### config.mk
export PLATFORM = asap7
export DESIGN_NAME = ringosc_meas_ctrl
export DESIGN_NICKNAME = d
export VERILOG_FILES = /design/src/rtl/ringosc_meas_pkg.sv /design/src/rtl/ringosc_sync_edge.sv /design/src/rtl/ringosc_meas_ctrl.sv
export SDC_FILE = /design/constraint.sdc
export NUM_CORES = 1
export LEC_CHECK = 0
export BUFFER_PORTS_ARGS = -buffer_cell BUFx2_ASAP7_75t_R
export CORE_ASPECT_RATIO = 0.6
export CORE_MARGIN = 3
export CORE_UTILIZATION = 59
export CORNER = BC
export DETAILED_ROUTE_END_ITERATION = 16
export PLACE_DENSITY = 0.8
export SETUP_SLACK_MARGIN = 10.0
export SLEW_MARGIN = 25
export SYNTH_ARGS = -nofsm -noshare
export SYNTH_HDL_FRONTEND = slang
export SYNTH_SLANG_ARGS = --single-unit
### constraint.sdc
# times in ps, capacitances in fF
create_clock -name clk -period 426 [get_ports clk]
set_input_delay 42.6 -clock clk [delete_from_list [all_inputs] [get_ports clk]]
set_output_delay 42.6 -clock clk [all_outputs]
set_load 2 [all_outputs]
### src/rtl/ringosc_meas_pkg.sv
// Shared types and default sizing for the ring-oscillator measurement sequencer.
package ringosc_meas_pkg;

    typedef enum logic [2:0] {
        MEAS_IDLE,
        MEAS_CLEAR,
        MEAS_SETTLE,
        MEAS_GATE,
        MEAS_DRAIN
    } meas_state_t;

    localparam int MEAS_WIN_W         = 16;
    localparam int MEAS_CNT_W         = 16;
    localparam int MEAS_CLR_CYCLES    = 4;
    localparam int MEAS_SETTLE_CYCLES = 8;
    localparam int MEAS_SYNC_STAGES   = 2;

endpackage

### src/rtl/ringosc_sync_edge.sv
// Synchroniser for the asynchronous divider tap plus a rising-edge detector.
module ringosc_sync_edge #(
    parameter int SYNC_STAGES = 2
) (
    input  logic clk,
    input  logic rst,
    input  logic tap_async,
    output logic rise
);

    logic [SYNC_STAGES-1:0] sync_reg;
    logic [SYNC_STAGES-1:0] sync_next;
    logic                   prev_reg;

    genvar gi;
    generate
        for (gi = 0; gi < SYNC_STAGES; gi++) begin : g_stage
            if (gi == 0) begin : g_first
                assign sync_next[gi] = tap_async;
            end else begin : g_rest
                assign sync_next[gi] = sync_reg[gi-1];
            end
        end
    endgenerate

    always_ff @(posedge clk) begin
        if (rst) begin
            sync_reg <= '0;
            prev_reg <= 1'b0;
        end else begin
            sync_reg <= sync_next;
            prev_reg <= sync_reg[SYNC_STAGES-1];
        end
    end

    assign rise = sync_reg[SYNC_STAGES-1] & ~prev_reg;

endmodule

### src/rtl/ringosc_meas_ctrl.sv
// Measurement sequencer: clear divider, settle ring, gate tap edges, report count.
// Optional RINGOSC_MEAS_OVF_EN: saturating counter with sticky overflow flag.
module ringosc_meas_ctrl
    import ringosc_meas_pkg::*;
#(
    parameter int WIN_W         = MEAS_WIN_W,
    parameter int CNT_W         = MEAS_CNT_W,
    parameter int CLR_CYCLES    = MEAS_CLR_CYCLES,
    parameter int SETTLE_CYCLES = MEAS_SETTLE_CYCLES,
    parameter int SYNC_STAGES   = MEAS_SYNC_STAGES
) (
    input  logic             clk,
    input  logic             rst,
    input  logic             start,
    input  logic [WIN_W-1:0] win_len,
    input  logic             tap_async,
    output logic             ring_en,
    output logic             div_rst_n,
    output logic             busy,
    output logic [CNT_W-1:0] result,
    output logic             result_valid,
    input  logic             result_ack,
    output logic             overflow
);

    localparam int CYC_W = (WIN_W > 8) ? WIN_W : 8;

    meas_state_t      state_reg, state_next;
    logic [CYC_W-1:0] cyc_reg, cyc_next;
    logic [WIN_W-1:0] win_reg;
    logic             was_gate_reg;
    logic [CNT_W-1:0] cnt_reg;
    logic [CNT_W-1:0] result_reg;
    logic             result_valid_reg;
    logic             overflow_reg;
    logic             ring_en_reg;
    logic             div_rst_n_reg;
    logic             busy_reg;

    logic rise;
    logic start_acc;
    logic zero_load;
    logic gate_entry;
    logic load_result;
    logic count_en;

    ringosc_sync_edge #(
        .SYNC_STAGES (SYNC_STAGES)
    ) u_sync_edge (
        .clk       (clk),
        .rst       (rst),
        .tap_async (tap_async),
        .rise      (rise)
    );

    assign start_acc   = (state_reg == MEAS_IDLE) && start;
    assign zero_load   = start_acc && (win_len == '0);
    assign gate_entry  = (state_reg == MEAS_SETTLE) && (cyc_reg == '0);
    assign load_result = (state_reg == MEAS_DRAIN) && (cyc_reg == '0);
    // Both the current and the previous tap sample must belong to the gate window.
    assign count_en    = (state_reg == MEAS_GATE) && was_gate_reg && rise;

    always_comb begin
        state_next = state_reg;
        cyc_next   = cyc_reg;
        case (state_reg)
            MEAS_IDLE: begin
                if (start && (win_len != '0)) begin
                    state_next = MEAS_CLEAR;
                    cyc_next   = CYC_W'(CLR_CYCLES - 1);
                end
            end
            MEAS_CLEAR: begin
                if (cyc_reg == '0) begin
                    state_next = MEAS_SETTLE;
                    cyc_next   = CYC_W'(SETTLE_CYCLES - 1);
                end else begin
                    cyc_next = cyc_reg - CYC_W'(1);
                end
            end
            MEAS_SETTLE: begin
                if (cyc_reg == '0) begin
                    state_next = MEAS_GATE;
                    cyc_next   = CYC_W'(win_reg) - CYC_W'(1);
                end else begin
                    cyc_next = cyc_reg - CYC_W'(1);
                end
            end
            MEAS_GATE: begin
                if (cyc_reg == '0) begin
                    state_next = MEAS_DRAIN;
                    cyc_next   = CYC_W'(SYNC_STAGES);
                end else begin
                    cyc_next = cyc_reg - CYC_W'(1);
                end
            end
            MEAS_DRAIN: begin
                if (cyc_reg == '0) begin
                    state_next = MEAS_IDLE;
                end else begin
                    cyc_next = cyc_reg - CYC_W'(1);
                end
            end
            default: begin
                state_next = MEAS_IDLE;
                cyc_next   = '0;
            end
        endcase
    end

    // Control outputs are decoded from the next state so they line up with it.
    always_ff @(posedge clk) begin
        if (rst) begin
            state_reg     <= MEAS_IDLE;
            cyc_reg       <= '0;
            win_reg       <= '0;
            was_gate_reg  <= 1'b0;
            ring_en_reg   <= 1'b0;
            div_rst_n_reg <= 1'b0;
            busy_reg      <= 1'b0;
        end else begin
            state_reg     <= state_next;
            cyc_reg       <= cyc_next;
            if (start_acc) begin
                win_reg <= win_len;
            end
            was_gate_reg  <= (state_reg == MEAS_GATE);
            ring_en_reg   <= (state_next == MEAS_SETTLE) || (state_next == MEAS_GATE);
            div_rst_n_reg <= (state_next == MEAS_SETTLE) || (state_next == MEAS_GATE) ||
                             (state_next == MEAS_DRAIN);
            busy_reg      <= (state_next != MEAS_IDLE);
        end
    end

`ifdef RINGOSC_MEAS_OVF_EN
    logic ovf_flag_reg;

    always_ff @(posedge clk) begin
        if (rst) begin
            cnt_reg      <= '0;
            ovf_flag_reg <= 1'b0;
        end else if (gate_entry) begin
            cnt_reg      <= '0;
            ovf_flag_reg <= 1'b0;
        end else if (count_en) begin
            if (&cnt_reg) begin
                ovf_flag_reg <= 1'b1;
            end else begin
                cnt_reg <= cnt_reg + CNT_W'(1);
            end
        end
    end
`else
    always_ff @(posedge clk) begin
        if (rst) begin
            cnt_reg <= '0;
        end else if (gate_entry) begin
            cnt_reg <= '0;
        end else if (count_en) begin
            cnt_reg <= cnt_reg + CNT_W'(1);
        end
    end
`endif

    // A result load takes priority over a coincident acknowledge.
    always_ff @(posedge clk) begin
        if (rst) begin
            result_reg       <= '0;
            result_valid_reg <= 1'b0;
            overflow_reg     <= 1'b0;
        end else if (load_result) begin
            result_reg       <= cnt_reg;
`ifdef RINGOSC_MEAS_OVF_EN
            overflow_reg     <= ovf_flag_reg;
`else
            overflow_reg     <= 1'b0;
`endif
            result_valid_reg <= 1'b1;
        end else if (zero_load) begin
            result_reg       <= '0;
            overflow_reg     <= 1'b0;
            result_valid_reg <= 1'b1;
        end else if (result_ack) begin
            result_valid_reg <= 1'b0;
        end
    end

    assign ring_en      = ring_en_reg;
    assign div_rst_n    = div_rst_n_reg;
    assign busy         = busy_reg;
    assign result       = result_reg;
    assign result_valid = result_valid_reg;
    assign overflow     = overflow_reg;

endmodule

==> Yosys cells after proc, flatten, opt, wreduce, memory -nomap -nowiden <==
Cells that the tools add are included.
{ "op_classes": {"add_sub_neg": 3, "bitwise_logic": 2, "muxes": 17, "n_reduce_logical": 18, "n_eq_ne": 9} }
{ "op_table": {"columns": ["operator", "count"], "rows": [
  ["16-bit two-way mux", 7],
  ["16-bit one-hot mux with 5 select lines", 1],
  ["16-bit zero test", 2],
  ["16-bit by 1-bit subtractor with 16-bit output, second input constant", 2],
  ["16-bit by 1-bit adder with 16-bit output, second input constant", 1],
  ["16-bit nonzero test", 1],
  ["3-bit two-way mux", 5],
  ["3-bit one-hot mux with 5 select lines", 1],
  ["3-bit by 2-bit == test with 1-bit output, second input constant", 4],
  ["1-bit logical AND", 7],
  ["3-bit == test, second input constant", 2],
  ["3-bit nonzero test", 2],
  ["3-bit by 1-bit == test with 1-bit output, second input constant", 1],
  ["3-bit zero test", 1],
  ["1-bit two-way mux", 3],
  ["1-bit logical OR", 2],
  ["2-bit by 1-bit != test with 1-bit output, second input constant", 1],
  ["2-bit != test, second input constant", 1],
  ["2-bit AND reduction", 1],
  ["2-bit nonzero test", 1],
  ["2-bit OR reduction", 1],
  ["1-bit bitwise AND", 1],
  ["1-bit inverter", 1]
]} }
{ "totals": {"word_cells": 61, "reg_bits": 75, "output_inout_bits": 21} }

==> Longest topological paths before layout <==
{ "depth": {"ltp_word": 7, "mapped_depth": 8, "ltp_nobuf": 6} }

==> Modules after synthesis <==
From an unflattened synthesis, not the netlist that was laid out.
{ "hier_totals": {"cells_unflattened": 441, "hier_area_um2": 57.416} }
{ "modules_own_cells": {"columns": ["mod", "n_inst", "area_per_inst_um2", "cells_each"], "rows": [
  ["ringosc_meas_ctrl", 1, 55.973, 432],
  ["ringosc_sync_edge", 1, 1.443, 9]
]} }

==> Least setup slack after synthesis <==
No wires, ideal clock.
{ "synth_timing": {"path_kind": "reg-to-reg", "startpoint": "register state_reg[2]", "endpoint": "register cnt_reg[12]", "stages_incl_launch_ff": 8, "arrival_ps": 244.5, "setup_ps": 15.0, "path_slack_ps": 166.4, "n_path_buf": 1, "path_cell_list": "DFFHQNx1 > INVx2 > OR5x1 > OR5x1 > BUFx6f > OR5x1 > XOR2x2 > AND2x2"} }
{ "synth_between": {"elab_chain_len": 3, "word_cells_on_any_way": 6, "cone_classes": "eq/ne: 2; reduce/logical: 4"} }
{ "synth_rtl": {"columns": ["element", "line", "text"], "rows": [
  ["start: declaration", "ringosc_meas_ctrl.sv:28", "meas_state_t state_reg, state_next;"],
  ["start signal: assignment", "ringosc_meas_ctrl.sv:122", "state_reg <= state_next;"],
  ["3-bit by 2-bit == test with 1-bit output, on equally long branches", "ringosc_meas_ctrl.sv:58, ringosc_meas_ctrl.sv:61", null],
  ["1-bit logical AND, on equally long branches", "ringosc_meas_ctrl.sv:58, ringosc_meas_ctrl.sv:61", null],
  ["2-bit OR reduction (no line) or 1-bit logical AND (tied branches)", null, null],
  ["end signal: assignment", "ringosc_meas_ctrl.sv:160", "cnt_reg <= cnt_reg + CNT_W'(1);"],
  ["end: declaration", "ringosc_meas_ctrl.sv:32", "logic [CNT_W-1:0] cnt_reg;"]
]} }
Several ways; a longest one is shown, not always the timed one.
A chain may end at the register's enable or synchronous reset.

==> Final worst setup path <==
{ "layout_timing": {"startpoint": "register cyc_reg[2]", "endpoint": "register result_reg[5] (netlist: result[5])"} }
{ "layout_between": {"elab_chain_len": 3, "word_cells_on_any_way": 4, "cone_classes": "mux: 1; reduce/logical: 3"} }
{ "layout_rtl": {"columns": ["element", "line", "text"], "rows": [
  ["start: declaration", "ringosc_meas_ctrl.sv:29", "logic [CYC_W-1:0] cyc_reg, cyc_next;"],
  ["start signal: assignment", "ringosc_meas_ctrl.sv:123", "cyc_reg <= cyc_next;"],
  ["16-bit zero test (*)", "ringosc_meas_ctrl.sv:59", "assign load_result = (state_reg == MEAS_DRAIN) && (cyc_reg == '0);"],
  ["1-bit logical AND (*)", "ringosc_meas_ctrl.sv:59", null],
  ["16-bit two-way mux or 2-bit nonzero test (tied branches)", null, null],
  ["end signal: assignment", "ringosc_meas_ctrl.sv:172", "result_reg <= cnt_reg;"],
  ["end: declaration", "ringosc_meas_ctrl.sv:33", "logic [CNT_W-1:0] result_reg;"]
]} }
Mark *: on every way between the ends. The rest lies on a longest branch, timed or not.

==> qor_table.md <==
| Group | Quantity | Reported |
|:---|:---|:---|
| sta | Highest achievable clock rate | 3.40 GHz |
| setup path | Required @ worst endpoint | 466 ps |
| global routing | Pin count of the biggest net entering global routing | 50 |
| cts | Count of instances resized after the clock tree is built | 0 |
| setup path | Family of cells with the greatest summed delay on the critical path | simple AND/OR/NAND/NOR gates |
| setup path | Crit path buf inv count | 0 |
| synth | Number of unique standard cell types used by synthesis | 33 |
| cells and area | Layout cell share with drive strength beyond 1 | 0.389 |
| sta | Worst slew slack as a fraction of its limit | 0.294 |
| detailed routing | Routed M2 length | 478 um |
| cts | Hold bufs inserted after CTS | 0 |
| setup path | Startpoint Class | flip-flop |
| sta | Post-route setup TNS | 0 ps |
| floorplanning | Die Outline Area | 251 um^2 |
| cts | Number of buffers created by CTS | 9 |
| power | Largest voltage drop on the vdd net | 0.00257 V |
| power | Leakage component of the power | 0.0380 uW |
| setup path | Critical path depth | 6 |
| sta | Post-Route Hold Slack | 6.45 ps |
| global routing | Total congestion overflow | 0 |
| detailed routing | Detailed Route WL | 1.10 mm |
| detailed routing | Detailed-route vias per instance | 7.89 |
| detailed routing | Remaining DRCs | 0 |
| flow run | Reported max-cap violation count | 0 |
| sta | Final-report setup violation count | 0 |
| floorplanning | Effective utilization at floorplan | 0.636 |
| global routing | Global router's overall resource usage | 0.0538 |
| place | Detail Placement HPWL | 801 um |
| synth | Cells after Synth | 413 |
| cells and area | Final Net Count | 463 |
| cts | Setup fix buffers added after clock tree synthesis | 0 |
| cells and area | Post-layout utilization of the core | 0.690 |
| cts | H-tree depth | 3 |
| setup path | Critical path data arrival time | 333 ps |
| setup path | Critical path cell sequence | AND5x2, AND3x2, NAND3x2, OAI21x1, OAI22x1, AND2x2 |
| global routing | Via count of the first global-routing pass | 3394 |
| floorplanning | Area of the core | 87.6 um^2 |
| setup path | Slowest-stage cell, CP | OAI21x1_ASAP7_75t_R |
| setup path | Longest individual stage delay on the worst path | 75 ps |
| min path | Min-Delay Startpoint | tap_async |
| detailed routing | Post-DR wirelength/cell | 2.20 um |
| floorplanning | Die Width | 18.5 um |
| place | PortBufs | 40 |
| detailed routing | Routed Antenna Nets | 0 |
| detailed routing | Via count | 3938 |
| floorplanning | Row count | 26 |
| floorplanning | I/O pin count | 42 |
| detailed routing | DRT Pass-1 Iters | 3 |
| detailed routing | M4 routed WL | 182 um |
| cts | Insertion delay of the later-clocked pin in the worst-skew pair | 48 ps |
| synth | Asr flop ratio synth | 0 |
| min path | Path class of the lowest-slack min-delay path | primary input to flip-flop |
| setup path | Crit Path Class | flip-flop to flip-flop |
| synth | Top FF cell, synth | DFFHQNx1_ASAP7_75t_R |
| sta | Final Cycle Share | 0.689 |
| setup path | Path depth of the worst reg2reg path | 6 |
| synth | Netlist Area Pre-Place | 55.7 um^2 |
| cts | CTS clk-pin slew, worst paths | 18 ps |
| setup path | Crit Reg-Reg Startpoint | cyc_reg[2]$_SDFFE_PP0P_ |
| synth | Synth Register Bits | 74 |
| cells and area | Signed area change from the synthesized netlist to the final layout | 8.53% |
| sta | Post-route minimum period | 294 ps |
| detailed routing | M3 wire length | 410 um |
| sta | RSZ-0062 raised after global routing | no |
| synth | Mapped Avg Cell Area | 0.135 um^2 |
| cts | Number of clock sinks seen by CTS | 74 |
| detailed routing | Initial DRC count | 124 |
| floorplanning | DIE HEIGHT | 13.5 um |
| sta | Final hold viol count | 0 |
| place | Final weighted congestion in routability-driven placement | 0.548 |
| cts | Cell at the root of the clock tree | BUFx4_ASAP7_75t_R |
| cells and area | Diodes inserted | 0 |
| setup path | Largest fanout of any net on the critical path | 19 |
| synth | Yosys warns | 1 |
| cts | TritonCTS clock tree | done |
| power | PD cells | 11200 mW/mm^2 |
| outcome | Outcome | finished clean |
| global routing | Global-route wire length before repair | 1.74 mm |
| synth | Sequential cell area fraction in the yosys report | 0.387 |
| sta | Setup clock skew after layout | 3.21 ps |
| cells and area | Filler cell count | 435 |
| setup path | Critical path endpoint category | flip-flop |
| sta | Actual transition at the worst max-transition pin | 226 ps |
| sta | Count of pins over their slew limit | 0 |
| cts | Clock tree buffer depth | 2 |
| min path | Instance count along the most critical hold path | 2 |
| setup path | Critical Path Source | cyc_reg[2]$_SDFFE_PP0P_ |
| synth | Syn Nets | 434 |
metrics by stage:
step | worst slack [ps] | instances | instance area (um^2) | total power (uW)
2_1_floorplan | 166 | 413 | 55.7 | 461
3_3_place_gp | 140 | 483 | 58.4 | 477
3_5_place_dp | 133 | 483 | 58.4 | 479
4_1_cts | 136 | 499 | 60.5 | 679
5_1_grt | 123 | 499 | 60.5 | 695
6_report | 132 | 499 | 60.5 | 679
logic make-up after synthesis:
kind of cell              after synthesis  synth area share
xor gates and xnor gates               27            0.0777
AOI/OAI and AO/OA                     100             0.221
and+or+nand+nor                       149             0.250
other                                   1          0.000785
DFF                                    74             0.387
buffers and inverters                  62            0.0631
area by class of cell:
| class | count | area [um^2] | area share |
|---|---|---|---|
| multi-input combinational | 276 | 30.6 | 0.506 |
| sequential | 74 | 21.6 | 0.357 |
| timing repair buffer | 41 | 3.00 | 0.0497 |
| clock buffer | 14 | 1.85 | 0.0306 |
| inverter | 39 | 1.72 | 0.0285 |
| tap | 52 | 1.52 | 0.0251 |
| clock inverter | 2 | 0.175 | 0.00289 |
| tie | 1 | 0.0437 | 0.000723 |
cell usage in the layout (no fill, tap or decap), types with 2 or more instances in the layout:
cell / Yosys / layout
AND3x1_ASAP7_75t_R: 26 / 26
DFFHQNx1_ASAP7_75t_R: 74 / 74
NOR2x1_ASAP7_75t_R: 6 / 6
AO21x1_ASAP7_75t_R: 13 / 13
NAND2x1_ASAP7_75t_R: 34 / 34
AND2x2_ASAP7_75t_R: 40 / 40
OAI22x1_ASAP7_75t_R: 16 / 16
XNOR2x2_ASAP7_75t_R: 19 / 19
OA211x2_ASAP7_75t_R: 29 / 29
OA21x2_ASAP7_75t_R: 6 / 6
BUFx2_ASAP7_75t_R: 19 / 42
OR2x2_ASAP7_75t_R: 10 / 10
AND5x1_ASAP7_75t_R: 3 / 3
AO32x1_ASAP7_75t_R: 3 / 3
AND3x2_ASAP7_75t_R: 2 / 2
OAI21x1_ASAP7_75t_R: 9 / 9
AND4x1_ASAP7_75t_R: 5 / 5
OR4x1_ASAP7_75t_R: 9 / 9
AOI211x1_ASAP7_75t_R: 3 / 3
OR3x1_ASAP7_75t_R: 7 / 7
BUFx4_ASAP7_75t_R: 0 / 9
AO221x1_ASAP7_75t_R: 13 / 13
XOR2x2_ASAP7_75t_R: 8 / 8
AOI21x1_ASAP7_75t_R: 6 / 6
INVx1_ASAP7_75t_R: 38 / 38
OR5x1_ASAP7_75t_R: 5 / 5
routing by layer:
metal  share of wire  vias up  track usage
M7                 0        -            0
M6                 0        0            0
M5             0.025        0       0.0124
M4              0.17       31       0.0379
M3              0.37      298       0.0767
M2              0.43     2100        0.138
M1                 -     1509            -
cells in the mapped netlist, types with 6 or more instances:
master,count,area (um^2)
XNOR2x2_ASAP7_75t_R,19,3.05
AND2x2_ASAP7_75t_R,40,3.50
AND3x1_ASAP7_75t_R,26,2.27
OA211x2_ASAP7_75t_R,29,3.38
INVx1_ASAP7_75t_R,38,1.66
OAI21x1_ASAP7_75t_R,9,1.05
NAND2x1_ASAP7_75t_R,34,2.97
OAI22x1_ASAP7_75t_R,16,2.33
OR2x2_ASAP7_75t_R,10,0.875
AOI21x1_ASAP7_75t_R,6,0.700
DFFHQNx1_ASAP7_75t_R,74,21.6
OR4x1_ASAP7_75t_R,9,0.919
BUFx2_ASAP7_75t_R,19,1.39
NOR2x1_ASAP7_75t_R,6,0.525
OA21x2_ASAP7_75t_R,6,0.612
AO221x1_ASAP7_75t_R,13,1.90
OR3x1_ASAP7_75t_R,7,0.612
XOR2x2_ASAP7_75t_R,8,1.28
AO21x1_ASAP7_75t_R,13,1.14
path summary, 6_finish.rpt:
kind | endpoint | slack (ps)
setup reg to reg | result[5]$_SDFFE_PP0P_ | 132
setup / recovery | result[5]$_SDFFE_PP0P_ | 132
hold reg to reg | u_sync_edge.sync_reg[1]$_SDFF_PP0_ | 32
hold / removal | u_sync_edge.sync_reg[0]$_SDFF_PP0_ | 6
report_power, final:
group | switching, uW | total (uW) | internal [uW] | leakage [uW]
Combinational | 75.4 | 168 | 92.6 | 0.0243
Sequential | 20.4 | 303 | 283 | 0.0121
Clock | 96.5 | 208 | 112 | 0.00167
(Power assumes the default switching activity.)
